**src/rtl/fwd_ctrl.sv**
```systemverilog
// Forwarding-select and load-use stall controller for a classic 5-stage pipeline.
// Tracks operand/destination tags from EX through WB and drives the EX operand mux selects.
module fwd_ctrl #(
    parameter int reg_addr_size = 5
) (
    input  logic                     clk,
    input  logic                     rst_n,
    input  logic                     en,
    input  logic                     flush,
    input  logic                     id_valid,
    input  logic [reg_addr_size-1:0] id_rs,
    input  logic [reg_addr_size-1:0] id_rt,
    input  logic                     id_uses_rt,
    input  logic [reg_addr_size-1:0] id_dst,
    input  logic                     id_reg_write,
    input  logic                     id_mem_read,
    output logic [1:0]               ex_sel_a,
    output logic [1:0]               ex_sel_b,
    output logic                     stall,
    output logic [15:0]              stall_cnt
);

    logic [reg_addr_size-1:0] r_ex_rs;
    logic [reg_addr_size-1:0] r_ex_rt;
    logic [reg_addr_size-1:0] r_ex_dst;
    logic                     r_ex_wr;
    logic                     r_ex_ld;
    logic [reg_addr_size-1:0] r_mem_dst;
    logic                     r_mem_wr;
    logic [reg_addr_size-1:0] r_wb_dst;
    logic                     r_wb_wr;
    logic [15:0]              r_stall_cnt;

    logic w_stall;
    logic w_bubble;
    logic w_mem_fwd_a;
    logic w_mem_fwd_b;
    logic w_wb_fwd_a;
    logic w_wb_fwd_b;

    // A load in EX whose result the ID instruction needs cannot be forwarded in time.
    assign w_stall = id_valid && r_ex_ld && r_ex_wr && (r_ex_dst != '0) &&
                     ((r_ex_dst == id_rs) || (id_uses_rt && (r_ex_dst == id_rt)));
    assign w_bubble = w_stall || flush || !id_valid;

    assign w_mem_fwd_a = r_mem_wr && (r_mem_dst != '0) && (r_mem_dst == r_ex_rs);
    assign w_mem_fwd_b = r_mem_wr && (r_mem_dst != '0) && (r_mem_dst == r_ex_rt);
    assign w_wb_fwd_a  = r_wb_wr  && (r_wb_dst  != '0) && (r_wb_dst  == r_ex_rs);
    assign w_wb_fwd_b  = r_wb_wr  && (r_wb_dst  != '0) && (r_wb_dst  == r_ex_rt);

    // The MEM copy is newer than the WB copy, so it wins when both match.
    always_comb begin
        ex_sel_a = 2'b00;
        ex_sel_b = 2'b00;
        if (w_mem_fwd_a)     ex_sel_a = 2'b10;
        else if (w_wb_fwd_a) ex_sel_a = 2'b01;
        if (w_mem_fwd_b)     ex_sel_b = 2'b10;
        else if (w_wb_fwd_b) ex_sel_b = 2'b01;
    end

    assign stall     = w_stall;
    assign stall_cnt = r_stall_cnt;

    always_ff @(posedge clk or negedge rst_n) begin
        if (!rst_n) begin
            r_ex_rs     <= '0;
            r_ex_rt     <= '0;
            r_ex_dst    <= '0;
            r_ex_wr     <= 1'b0;
            r_ex_ld     <= 1'b0;
            r_mem_dst   <= '0;
            r_mem_wr    <= 1'b0;
            r_wb_dst    <= '0;
            r_wb_wr     <= 1'b0;
            r_stall_cnt <= '0;
        end else if (en) begin
            r_wb_dst  <= r_mem_dst;
            r_wb_wr   <= r_mem_wr;
            r_mem_dst <= r_ex_dst;
            r_mem_wr  <= r_ex_wr;
            if (w_bubble) begin
                r_ex_rs  <= '0;
                r_ex_rt  <= '0;
                r_ex_dst <= '0;
                r_ex_wr  <= 1'b0;
                r_ex_ld  <= 1'b0;
            end else begin
                r_ex_rs  <= id_rs;
                r_ex_rt  <= id_rt;
                r_ex_dst <= id_dst;
                r_ex_wr  <= id_reg_write;
                r_ex_ld  <= id_mem_read;
            end
            if (w_stall && (r_stall_cnt != 16'hFFFF)) begin
                r_stall_cnt <= r_stall_cnt + 16'd1;
            end
        end
    end

endmodule

```
**config.mk**
```make
export PLATFORM = asap7
export DESIGN_NAME = fwd_ctrl
export DESIGN_NICKNAME = d
export VERILOG_FILES = /design/src/rtl/fwd_ctrl.sv
export SDC_FILE = /design/constraint.sdc
export NUM_CORES = 1
export LEC_CHECK = 0
export ABC_CLOCK_PERIOD_IN_PS = 690
export BUFFER_PORTS_ARGS = -buffer_cell BUFx4_ASAP7_75t_R
export CAP_MARGIN = 10
export CORE_ASPECT_RATIO = 1.5
export CORE_MARGIN = 1
export CORE_UTILIZATION = 40
export CORNER = WC
export DETAILED_ROUTE_END_ITERATION = 10
export PLACE_DENSITY = 0.61
export SYNTH_ARGS = -nofsm -noshare
export SYNTH_HDL_FRONTEND = slang
export SYNTH_SLANG_ARGS = --single-unit
```
**constraint.sdc**
```tcl
# times in ps, capacitances in fF
create_clock -name clk -period 690 [get_ports clk]
set_clock_uncertainty 10 [all_clocks]
set_input_delay 0 -clock clk [delete_from_list [all_inputs] [get_ports clk]]
set_output_delay 0 -clock clk [all_outputs]
set_load 3 [all_outputs]
```
**Word level (Yosys, flattened, before mapping)**

Index checks and enable logic that the tools add are counted.

- Reduce and logical (&&, ||, !) cells: 20
- Equality and inequality tests: 7
- Add/subtract/negate cells: 1
- Muxes and demuxes: 9

Operators with widths:

| operator | count |
|---|---|
| 5-bit == test | 6 |
| 16-bit by 1-bit adder with 16-bit output, second input constant | 1 |
| 16-bit != test, second input constant | 1 |
| 5-bit two-way mux | 3 |
| 5-bit nonzero test | 3 |
| 1-bit logical AND | 12 |
| 1-bit two-way mux | 4 |
| 2-bit two-way mux | 2 |
| 1-bit logical OR | 3 |
| 2-bit AND reduction | 1 |
| 1-bit zero test | 1 |

- Register bits: 45
- Output and inout port bits: 21

**Longest topological paths before layout**

Gate-level depths: netlist of the first run.

- Depth after elaboration: 7
- Depth in mapped cells: 6
- Gate-level depth less buffers: 5

**Worst setup path after synthesis of the first run**

OpenSTA, ideal clock, no wires.

- Path kind: register -> register
- Start point: register r_stall_cnt[1] (netlist: stall_cnt[1])
- End point: register r_stall_cnt[1] (netlist: stall_cnt[1])
- Library setup time: 40.0 ps
- Slack: 229.5 ps
- Clock period less this slack: 460.5 ps
- Path buffers: 1
- Arrival: 410.5 ps
- Stages on the path, launching flop included: 7
- Cell sequence: DFFASRHQNx1 -> OR5x1 -> OR4x1 -> OA211x2 -> BUFx6f -> AND3x2 -> XNOR2x1

- Word-level cells in the longest chain between the ends: 3
- Elaborated cells between the ends (all ways): 4
- Those cells by class: add/sub (1); eq/ne (1); reduce/logical (2)

RTL lines:

| item | line | source |
|---|---|---|
| from (decl) | 32 | `logic [15:0] r_stall_cnt;` |
| from (signal assigned) | 95 | `r_stall_cnt <= r_stall_cnt + 16'd1;` |
| branches (longest 3 deep; another with 16-bit by 1-bit adder with 16-bit output) | n/a |  |

Several ways; the timed one is not identified.
A chain may end at the register's enable or synchronous reset.

**Worst setup path after layout of the first run**

- Start point: register r_ex_dst[4]
- End point: register r_ex_rs[0]

- Word-level cells in the longest chain between the ends: 7
- Elaborated cells between the ends (all ways): 10
- Those cells by class: eq/ne (2); mux (1); reduce/logical (7)

RTL lines:

| item | line | source |
|---|---|---|
| from (decl) | 25 | `logic [reg_addr_size-1:0] r_ex_dst;` |
| from (signal assigned) | 90 | `r_ex_dst <= id_dst;` |
| 5-bit == test | 43 | `((r_ex_dst == id_rs) \|\| (id_uses_rt && (r_ex_dst == id_rt)));` |
| 1-bit logical AND | 43 |  |
| 1-bit logical OR | 43 |  |
| 1-bit logical AND (*) | 42 | `assign w_stall = id_valid && r_ex_ld && r_ex_wr && (r_ex_dst != '0) &&` |
| 1-bit logical OR (*) (2 in a row) | 44 | `assign w_bubble = w_stall \|\| flush \|\| !id_valid;` |
| 5-bit two-way mux (*) | 81 | `if (w_bubble) begin` |
| to (signal assigned) | 88 | `r_ex_rs <= id_rs;` |
| to (decl) | 23 | `logic [reg_addr_size-1:0] r_ex_rs;` |

Mark *: on every way between the ends. The rest lies on a longest branch, timed or not.

==> out/qor.csv, run 1 <==
stage,metric,value,unit
outcome,status,"finished, final reports clean",
cts,clk_pin_slew,35,ps
synth,syn_area,37.6,um2
setup_path,critPathRequiredTime,734,ps
sta,max_freq,1910,MHz
setup_path,cpMaxStageDelayCell,DFFASRHQNx1,
floorplan,core_area,91.5,um2
sta,finalHoldViolations,0,
routing,m3_length,411,um
routing,drt_iter0_markers,20,
final_layout,drive_gt1_share,42.3,%
setup_path,cp-start-kind,register,
setup_path,critPathTopFamily,compound AO/OA/AOI/OAI gates,
cts,cts_tree,done,
setup_path,critPathMaxFanout,17,
floorplan,io_pins,44,
synth,syn_avg_cell_area,0.152,um2
power,p_leak,519,nW
power,ir_drop,0.000956,V
setup_path,worst-endpoint-arrival,567,ps
setup_path,worst-r2r-cell-count,6,
synth,synthXorXnorAreaFrac,18.2,%
final_layout,nets,411,
setup_path,r2r_slack,166,ps
synth,synth-seq-area-share,45.3,%
cts,clk_path_buf_depth,2,
synth,synth_compound_area_share,11.8,%
cts,root_buffer,BUFx4,
routing,drc,0,
final_layout,area_growth,34.3,%
synth,synth_seq_cells,45,
floorplan,start_util,41.1,%
sta,maxSlewHeadroom,42.9,%
synth,synth_cell_types,29,
sta,post-route-period-util,75.9,%
routing,via_count,2612,
final_layout,nFillCells,493,
place,place_congestion,0.535,
setup_path,cp_cell_sequence,"XOR2x2, OA211x2, AO21x2, AOI21x1, AO22x1, BUFx2",
routing,ant_nets,0,
global_route,grt_pass1_wl,1.22,mm
final_layout,diodes,0,
routing,finalWirelength,731,um
cts,clkLatencyLatePin,82,ps
sta,final-setup-viol-count,0,
min_path,hold-path-endpoint,r_ex_rt[3],
synth,yosysWarnings,1,
setup_path,end_kind,register,
sta,setup_ws,166,ps
min_path,hp-class,primary input to register,
min_path,holdPathStages,4,
sta,min_period,524,ps
routing,route.m4.wl,45,um
synth,synth_comb_area_leader,XOR/XNOR gates,
global_route,grt_pass1_vias,2601,
setup_path,r2r-start,r_ex_dst[4],
floorplan,die-area,138,um2
place,hpwl,536,um
routing,via_per_inst,5.51,
cts,cts_max_level,2,
global_route,grt.overflow.total,0,
sta,finalSetupTns,0,ps
min_path,worstHoldStart,id_rt[3],
synth,synthAdderAreaFrac,0,%
cts,cts.sinks,45,
setup_path,crit_buf_inv,1,
routing,wl_per_cell,1.54,um
sta,rsz0062_at_grt,no,
place,io_buffers,43,
setup_path,max_stage_delay,123,ps
flow_run,maxCapViolations,0,
global_route,grt_max_degree,46,
floorplan,fp.dieW,9.92,um
floorplan,fp-row-count,43,
cts,numCtsBuffers,5,
synth,syn_inst,248,
global_route,grtUsageTotal,6.98,%
routing,dr.pass1.iters,4,
sta,tightestPinTransition,183,ps
setup_path,rr_endpoint,r_ex_rs[0],
floorplan,fp.dieH,13.9,um
setup_path,path_class,register to register,
routing,drt-m2-wl,248,um
sta,report.final.slew_viol_count,0,
place,dp_slack,195,ps
power,powerDensity,2270,nW/um2
synth,synth-simple-area-share,16.7,%
worst max path at each step:
stage / startpoint / to / slack, ps / depth (start not counted)
final: r_ex_dst[4] / r_ex_rs[0] / 166 / 6
after CTS: r_ex_dst[4] / r_ex_wr / 169 / 6
after floorplan: stall_cnt[1] / stall_cnt[1] / 229 / 6
after detailed placement: r_ex_dst[4] / r_ex_wr / 195 / 5
after global routing: r_ex_dst[4] / r_ex_wr / 143 / 6
after global placement: stall_cnt[1] / stall_cnt[10] / 201 / 5
cell type report:
class / count / area (um2) / area share (%)
clock buffer: 7 / 0.758 / 1.50
inverter: 47 / 2.07 / 4.10
multi-input combinational: 144 / 17.6 / 34.8
sequential: 45 / 17.1 / 33.7
tap: 86 / 2.51 / 4.96
tie: 45 / 1.97 / 3.89
timing repair buffer: 100 / 8.62 / 17.0
timing repair:
action,4_1_cts,5_1_grt
setup buffers,0,0
hold buffers,54,2
hold endpoints to repair,68,2
per-stage QoR:
stage	total power [mW]	cells	hold WS (ps)	instance area, um2	utilization, %
after floorplan	0.0720	292	-38.2	39.6	-
after global placement	0.0780	411	32.8	45.6	49.9
after detailed placement	0.0782	411	34.0	45.6	49.9
after CTS	0.115	472	0.613	50.4	55.1
after global routing	0.119	474	1.12	50.5	55.2
final	0.114	474	3.24	50.5	55.2
routing by layer:
layer | GRT usage [%] | vias to the layer above | share of wire (%)
M1 | - | 1029 | -
M2 | 13.8 | 1431 | 34
M3 | 15.6 | 118 | 56
M4 | 1.92 | 34 | 6.2
M5 | 2.46 | 0 | 3.4
M6 | 0 | 0 | 0
M7 | 0 | - | 0
power breakdown:
| group | total (mW) | leakage [nW] | switching, mW | internal (mW) |
|---|---|---|---|---|
| combinational | 0.0291 | 398 | 0.0113 | 0.0174 |
| sequential | 0.0523 | 108 | 0.00391 | 0.0482 |
| clock | 0.0332 | 12.5 | 0.0180 | 0.0152 |
kinds of logic after synthesis:
kind of cell / Yosys count
buffers and inverters: 58
flip-flops: 45
AO/OA/AOI/OAI: 38
AND/OR/NAND/NOR: 64
XOR/XNOR: 42
other: 1
tightest hold or removal path, cell delays in order:
cell	delay, ps
BUFx2	23
BUFx4	39
BUFx2	30
AO22x1	29
sequential cells by signal, indices dropped and copies added (netlist names):
| register | flops |
|---|---|
| r_ex_dst | 5 |
| r_ex_ld | 1 |
| r_ex_rs | 5 |
| r_ex_rt | 5 |
| r_ex_wr | 1 |
| r_mem_dst | 5 |
| r_mem_wr | 1 |
| r_wb_dst | 5 |
| r_wb_wr | 1 |
| stall_cnt | 16 |
cell usage after synthesis (all sizes together):
cell type	number	area (um2)
AO21	2	0.190
OR3	6	0.525
XOR2	15	2.41
XNOR2	27	4.46
OA21	14	1.43
AND3	10	0.889
AND4	6	0.627
DFFASRHQN	45	17.1
TIEHI	1	0.0437
AND2	1	0.0875
AO22	17	2.23
AOI21	3	0.350
OR5	4	0.467
NOR2	7	0.612
OR2	3	0.262
NOR3	3	0.481
OA211	2	0.233
NAND2	14	1.22
INV	47	2.07
OR4	5	0.510
BUF	11	0.889
AND5	5	0.583
layout by cell type (no fill, tap or decap), types with 2 or more instances in the layout:
master	synthesis	final
BUFx2	9	57
BUFx4	0	48
INVx1	46	46
DFFASRHQNx1	45	45
TIEHIx1	1	45
XNOR2x2	18	18
AO22x1	17	17
XOR2x2	15	15
OA21x2	14	14
NAND2x1	14	14
AND3x1	9	9
XNOR2x1	9	9
NOR2x1	7	7
OR3x1	6	6
AND5x1	5	5
AND4x1	5	5
OR4x1	5	5
OR5x1	4	4
OR2x2	3	3
NOR3x1	3	3
AOI21x1	3	3
OA211x2	2	2
(Power assumes the default switching activity.)
==> run 2, diff against run 1 <==
ABC_AREA = 1   (was not set)
ABC_CLOCK_PERIOD_IN_PS = 440   (was 690)
PLACE_DENSITY = 0.62   (was 0.61)
clock period = 440 ps   (was 690 ps; I/O delays follow)
==> out/qor.csv, run 2 <==
stage,metric,value,unit,change
cts,clkLatencyLatePin,84,ps,+2 ps
sta,setup_ws,-16.7,ps,-183 ps
routing,wl_per_cell,1.65,um,+6.9%
routing,drt-m2-wl,356,um,+44%
synth,syn_inst,313,,+26%
synth,yosysMostFrequentCell,DFFASRHQNx1,,
setup_path,cp_common_cell,NOR2x1,,
floorplan,fp.dieH,15.4,um,+11%
routing,drt_iter0_markers,35,,+75%
setup_path,end_kind,register,,
synth,synthTopCellsByArea,"DFFASRHQNx1, XOR2x2, NAND3x1",,
final_layout,nets,509,,+24%
global_route,grt_pass1_vias,3318,,+28%
routing,m3_length,533,um,+30%
final_layout,area_growth,39.6,%,
setup_path,cp_cell_sequence,"BUFx3, XNOR2x2, NOR2x1, NAND3x1, AOI21x1, BUFx3, BUFx6f, NAND3x1, NOR2x1, NOR2x1",,
routing,ant_nets,0,,unchanged
routing,finalWirelength,963,um,+32%
synth,syn_area,47.5,um2,+26%
sta,finalHoldViolations,0,,unchanged
synth,synth_top_cell_area_share,35.9,%,-9.4 points
sta,post-route-period-util,104,%,+28 points
setup_path,worst-endpoint-arrival,502,ps,-66 ps
synth,synth-seq-area-share,35.9,%,-9.4 points
place,place_congestion,0.533,,-0.30%
min_path,hp-class,primary input to register,,
synth,synth_cell_types,32,,+10%
synth,yosys-top-cells-count,"DFFASRHQNx1, NAND2x1, NOR2x1, XOR2x2, INVx1",,
flow_run,maxCapViolations,0,,unchanged
final_layout,fin_util,56.6,%,+1.4 points
setup_path,critPathRequiredTime,485,ps,-249 ps
final_layout,instances_no_fill,584,,+23%
cts,root_buffer,BUFx4,,
routing,dr.pass1.iters,4,,unchanged
synth,yosys_most_used_dff,DFFASRHQNx1,,
place,dp_slack,-2.67,ps,-197 ps
synth,async_flop_share,100,%,unchanged
place,io_buffers,43,,unchanged
floorplan,io_pins,44,,unchanged
cts,cts_max_level,2,,unchanged
power,ir_drop,0.00127,V,+33%
floorplan,core_area,117,um2,+28%
setup_path,cp-start-kind,register,,
power,powerDensity,2710,nW/um2,+20%
place,hpwl,662,um,+24%
floorplan,start_util,40.6,%,-0.54 points
power,p_leak,755,nW,+45%
floorplan,fp-row-count,49,,+14%
setup_path,max_stage_delay,124,ps,about the same
global_route,grt.overflow.total,0,,unchanged
synth,synth_area_leader_cell,DFFASRHQNx1,,
global_route,grt_pass1_wl,1.58,mm,+30%
routing,route.m4.wl,42,um,-6.7%
cts,clk_path_buf_depth,2,,unchanged
final_layout,multiInputGateArea,29.7,um2,+69%
synth,syn_avg_cell_area,0.152,um2,about the same
synth,yosysWarnings,1,,unchanged
final_layout,design_area,66.4,um2,+31%
sta,maxSlewHeadroom,60.1,%,+17 points
place,dp_cells,504,,+23%
cts,cts_tree,done,,
outcome,violations,setup timing,,
sta,min_period,457,ps,-67.1 ps
sta,rsz0062_at_grt,yes,,
final_layout,largest_reg_flops,16,,unchanged
routing,via_per_inst,5.66,,+2.8%
cts,clk_pin_slew,39,ps,+4 ps
floorplan,fp.dieW,10.9,um,+9.9%
final_layout,diodes,0,,unchanged
routing,drc,0,,unchanged
final_layout,seq_area,17.1,um2,unchanged
sta,max_freq,2190,MHz,+15%
final_layout,drive_gt1_share,47.5,%,+5.3 points
sta,tightestPinTransition,128,ps,-55.1 ps
global_route,grtUsageTotal,7.37,%,+0.39 points
floorplan,die-area,167,um2,+22%
setup_path,critPathMaxFanout,5,,-12
routing,via_count,3307,,+27%
setup_path,path_class,register to register,,
setup_path,cpMaxStageDelayCell,DFFASRHQNx1,,
final_layout,layout.cells.most_common,BUFx2,,
cts,numCtsBuffers,5,,unchanged
synth,synth_seq_cells,45,,unchanged
place,post_dp_cell_area,57.2,um2,+25%
outcome,status,"complete, but fails checks",,
cts,cts.sinks,45,,unchanged
global_route,grt_max_degree,46,,unchanged
final_layout,most-common-layout-cells,"BUFx2, BUFx4, DFFASRHQNx1, TIEHIx1, NAND2x1",,
sta,final-setup-viol-count,20,,+20
final_layout,nFillCells,647,,+31%
sta,report.final.slew_viol_count,0,,unchanged
-- run 2: cell count changes after synthesis, sizes merged, moves of 14 or more --
cell and change:
INV -15, XOR2 +14, NAND2 +30, NAND3 +25, OAI21 +18, XNOR2 -15, NOR2 +24, AO22 -17
OAI22 +17
-- run 2: worst max-delay path: cells and delay by family, from the launching register on --
family / cells / cell delay, ps
AO/OA/AOI/OAI: 1 / 30
XOR/XNOR: 1 / 45
buffers and inverters: 3 / 114
flip-flops: 1 / 124
AND/OR/NAND/NOR: 5 / 104
-- run 2: cells by family after synthesis --
logic type,after synthesis,synth area share [%]
buffers and inverters,48,6.63
flip-flops,45,35.9
other,1,0.0920
AO/OA/AOI/OAI,55,13.9
AND/OR/NAND/NOR,123,29.6
XOR/XNOR,41,13.9
-- run 2: power breakdown --
group	total, mW	leakage (nW)	switching, mW	internal, mW
clock	0.0545	12.5	0.0306	0.0238
sequential	0.0693	87.2	0.00564	0.0636
combinational	0.0562	655	0.0247	0.0309
-- run 2: timing repair --
action                     in CTS  in global routing
hold endpoints to repair       73                  0
setup endpoints to repair      26                 36
hold buffers                   47                  0
cloned                          2                  0
pin swaps                      12                 24
setup buffers                   9                 15
-- run 2: per-stage QoR --
step | TNS (ps) | hold slack [ps] | total power [mW]
floorplan | -212 | -38.2 | 0.106
global placement | 0 | 35.5 | 0.117
detailed placement | -30.4 | 35.2 | 0.117
CTS | -36.2 | 1.27 | 0.178
global route | -499 | 0.323 | 0.186
finish | -94.6 | 1.36 | 0.180
-- run 2: metal layers --
metal,global-route usage (%),part of all wire [%],vias up
M6,0,0,0
M5,2.28,3.2,0
M3,17.0,55,103
M2,14.7,37,1876
M1,-,-,1301
M7,0,0,-
M4,1.44,4.4,27
-- run 2: final timing paths --
check	start	endpoint	slack (ps)	cells past startpoint
min in group asynchronous	rst_n	r_wb_dst[4]	2	5
worst max-delay path	r_ex_dst[4]	stall_cnt[14]	-17	10
worst max register to register	r_ex_dst[4]	stall_cnt[14]	-17	10
max in group asynchronous	rst_n	stall_cnt[1]	365	5
worst min register to register	r_ex_wr	r_ex_wr	73	1
worst min-delay path	id_dst[1]	r_ex_dst[1]	1	5
-- run 2: layout make-up --
cell class	instances	share of cell area, %
tie cells	45	2.97
repair buffers	136	18.8
clock buffers	7	1.14
flip-flops and latches	45	25.7
multi-input cells	221	44.8
inverters	32	2.26
well taps	98	4.31
==> run 3, diff against run 2 <==
CORE_UTILIZATION = 53   (was 40)
PLACE_DENSITY = 0.78   (was 0.62)
==> out/qor.csv, run 3 (synthesis gave the netlist of run 2 again) <==
stage,metric,value,unit,change
outcome,status,"complete, but fails checks",,
outcome,violations,setup timing,,
routing,via_per_inst,5.87,,+3.7%
power,powerDensity,2860,nW/um2,+5.5%
setup_path,max_stage_delay,123,ps,about the same
routing,drt_iter0_markers,35,,unchanged
floorplan,fp-row-count,42,,-14%
final_layout,instances_no_fill,583,,-0.17%
routing,dr.pass1.iters,4,,unchanged
setup_path,cp-start-kind,register,,
floorplan,die-area,132,um2,-21%
cts,cts_max_level,2,,unchanged
power,ir_drop,0.00216,V,+70%
final_layout,fin_util,76.6,%,+20 points
sta,report.final.slew_viol_count,0,,unchanged
place,hpwl,639,um,-3.5%
cts,cts_tree,done,,
sta,min_period,463,ps,+5.91 ps
place,dp_cells,487,,-3.4%
routing,drt-m2-wl,320,um,-10%
place,post_dp_cell_area,56.5,um2,-1.1%
sta,finalHoldViolations,0,,unchanged
routing,finalWirelength,965,um,+0.21%
sta,finalSetupTns,-310,ps,-215 ps
global_route,grt.overflow.total,0,,unchanged
setup_path,end_kind,register,,
routing,ant_nets,0,,unchanged
final_layout,nets,521,,+2.4%
flow_run,maxCapViolations,0,,unchanged
sta,final-setup-viol-count,33,,+65%
cts,root_buffer,BUFx4,,
setup_path,rr_endpoint,stall_cnt[14],,
sta,setup_ws,-22.6,ps,-5.91 ps
cts,cts.sinks,45,,unchanged
final_layout,largest_reg_flops,16,,unchanged
setup_path,critPathTopFamily,flip-flops,,
floorplan,io_pins,44,,unchanged
routing,route.m4.wl,60,um,+43%
power,switchingPower,0.0628,mW,+3.0%
setup_path,worst-r2r-cell-count,10,,unchanged
power,p_leak,763,nW,+1.1%
setup_path,critPathMaxFanout,4,,-1
sta,post-route-period-util,105,%,+1.3 points
final_layout,drive_gt1_share,48.9,%,+1.4 points
place,place_congestion,0.531,,-0.43%
sta,maxSlewHeadroom,48.9,%,-11 points
routing,m3_length,548,um,+2.8%
setup_path,crit_buf_inv,3,,unchanged
global_route,grt_pass1_wl,1.51,mm,-4.3%
setup_path,cpMaxStageDelayCell,DFFASRHQNx1,,
power,clkPwrFrac,32.6,%,+2.3 points
global_route,grtUsageTotal,8.87,%,+1.5 points
min_path,hold-path-endpoint,r_ex_rs[2],,
min_path,holdPathStages,5,,unchanged
cts,clk_path_buf_depth,2,,unchanged
global_route,grt_max_degree,46,,unchanged
routing,via_count,3424,,+3.5%
floorplan,core_area,87.0,um2,-26%
min_path,hp-class,primary input to register,,
final_layout,area_growth,40.2,%,
sta,rsz0062_at_grt,yes,,
setup_path,cp_cell_sequence,"BUFx3, XNOR2x2, NOR2x1, NAND3x1, AOI21x1, BUFx3, BUFx6f, NAND3x2, NOR2x1, NOR2x1",,
setup_path,critPathRequiredTime,487,ps,+2 ps
final_layout,design_area,66.6,um2,+0.44%
min_path,worstHoldStart,id_rs[2],,
floorplan,fp.dieH,13.6,um,-11%
setup_path,r2r_slack,-23,ps,-6 ps
floorplan,fp.dieW,9.73,um,-11%
final_layout,layout.cells.most_common,BUFx2,,
final_layout,most-common-layout-cells,"BUFx2, BUFx4, DFFASRHQNx1, TIEHIx1, NAND2x1",,
final_layout,diodes,0,,unchanged
power,seqPwrFrac,36.2,%,-2.3 points
power,sw_frac_of_total,32.9,%,-0.94 points
cts,clkLatencyLatePin,84,ps,about the same
power,p_int,0.127,mW,+7.5%
setup_path,worst-endpoint-arrival,510,ps,+8 ps
routing,wl_per_cell,1.66,um,+0.38%
setup_path,r2r-start,r_ex_dst[0],,
global_route,grt_pass1_vias,3317,,-0.030%
cts,numCtsBuffers,5,,unchanged
power,p_comb_share,31.2,%,about the same
floorplan,start_util,54.7,%,+14 points
routing,drc,0,,unchanged
place,io_buffers,43,,unchanged
cts,clk_pin_slew,41,ps,+2 ps
setup_path,cp_common_cell,NOR2x1,,
sta,max_freq,2160,MHz,-1.3%
setup_path,path_class,register to register,,
sta,tightestPinTransition,164,ps,+35.9 ps
[run 3: per-stage QoR]
| step | power (mW) | setup slack [ps] | hold slack [ps] |
|---|---|---|---|
| 2_1_floorplan | 0.106 | -22.2 | -38.2 |
| 3_3_place_gp | 0.115 | -4.16 | 32.7 |
| 3_5_place_dp | 0.116 | -8.63 | 31.9 |
| 4_1_cts | 0.185 | -16.8 | 0.552 |
| 5_1_grt | 0.197 | -34.8 | 0.334 |
| 6_report | 0.191 | -22.6 | 1.90 |
[run 3: worst reg2reg max path, stage by stage, from the launching register on]
cell	delay, ps
DFFASRHQNx1	123
BUFx3	45
XNOR2x2	45
NOR2x1	19
NAND3x1	32
AOI21x1	31
BUFx3	42
BUFx6f	29
NAND3x2	15
NOR2x1	26
NOR2x1	17
[run 3: area by class of cell]
cell class	count	area [um2]
clock buffers	7	0.889
repair buffers	150	13.5
clock inverters	1	0.102
well taps	84	2.45
multi-input cells	219	29.1
tie cells	45	1.97
flip-flops and latches	45	17.1
fillers	378	20.3
inverters	32	1.50
[run 3: metal layers]
layer / GRT usage, % / share of wire, % / up-vias
M1: - / - / 1322
M2: 17.6 / 33 / 1912
M3: 19.9 / 57 / 157
M4: 1.99 / 6.2 / 33
M5: 3.47 / 3.6 / 0
M6: 0 / 0 / 0
M7: 0 / 0 / -
[run 3: worst max path at each step]
stage / endpoint / slack (ps) / depth (start not counted) / start
floorplan: stall_cnt[4] / -22 / 9 / stall_cnt[1]
global placement: stall_cnt[13] / -4 / 9 / r_ex_dst[0]
detailed placement: stall_cnt[6] / -9 / 8 / r_ex_dst[4]
CTS: stall / -17 / 7 / r_ex_dst[0]
global route: stall_cnt[14] / -35 / 10 / r_ex_dst[0]
finish: stall_cnt[14] / -23 / 10 / r_ex_dst[0]
[run 3: power by group through the flow]
stage	combinational, mW	sequential, mW	clock, mW
floorplan	0.0353	0.0706	0
global placement	0.0434	0.0720	0
detailed placement	0.0437	0.0721	0
CTS	0.0519	0.0699	0.0631
global route	0.0623	0.0694	0.0655
finish	0.0596	0.0690	0.0622
[run 3: repair_timing]
action                                 in CTS  in global routing
setup endpoints to repair                  34                 36
hold buffers                               51                  2
pin swaps                                   3                 26
setup buffers                              11                 24
endpoints found under the hold margin      70                 17
gates cloned                                0                  1
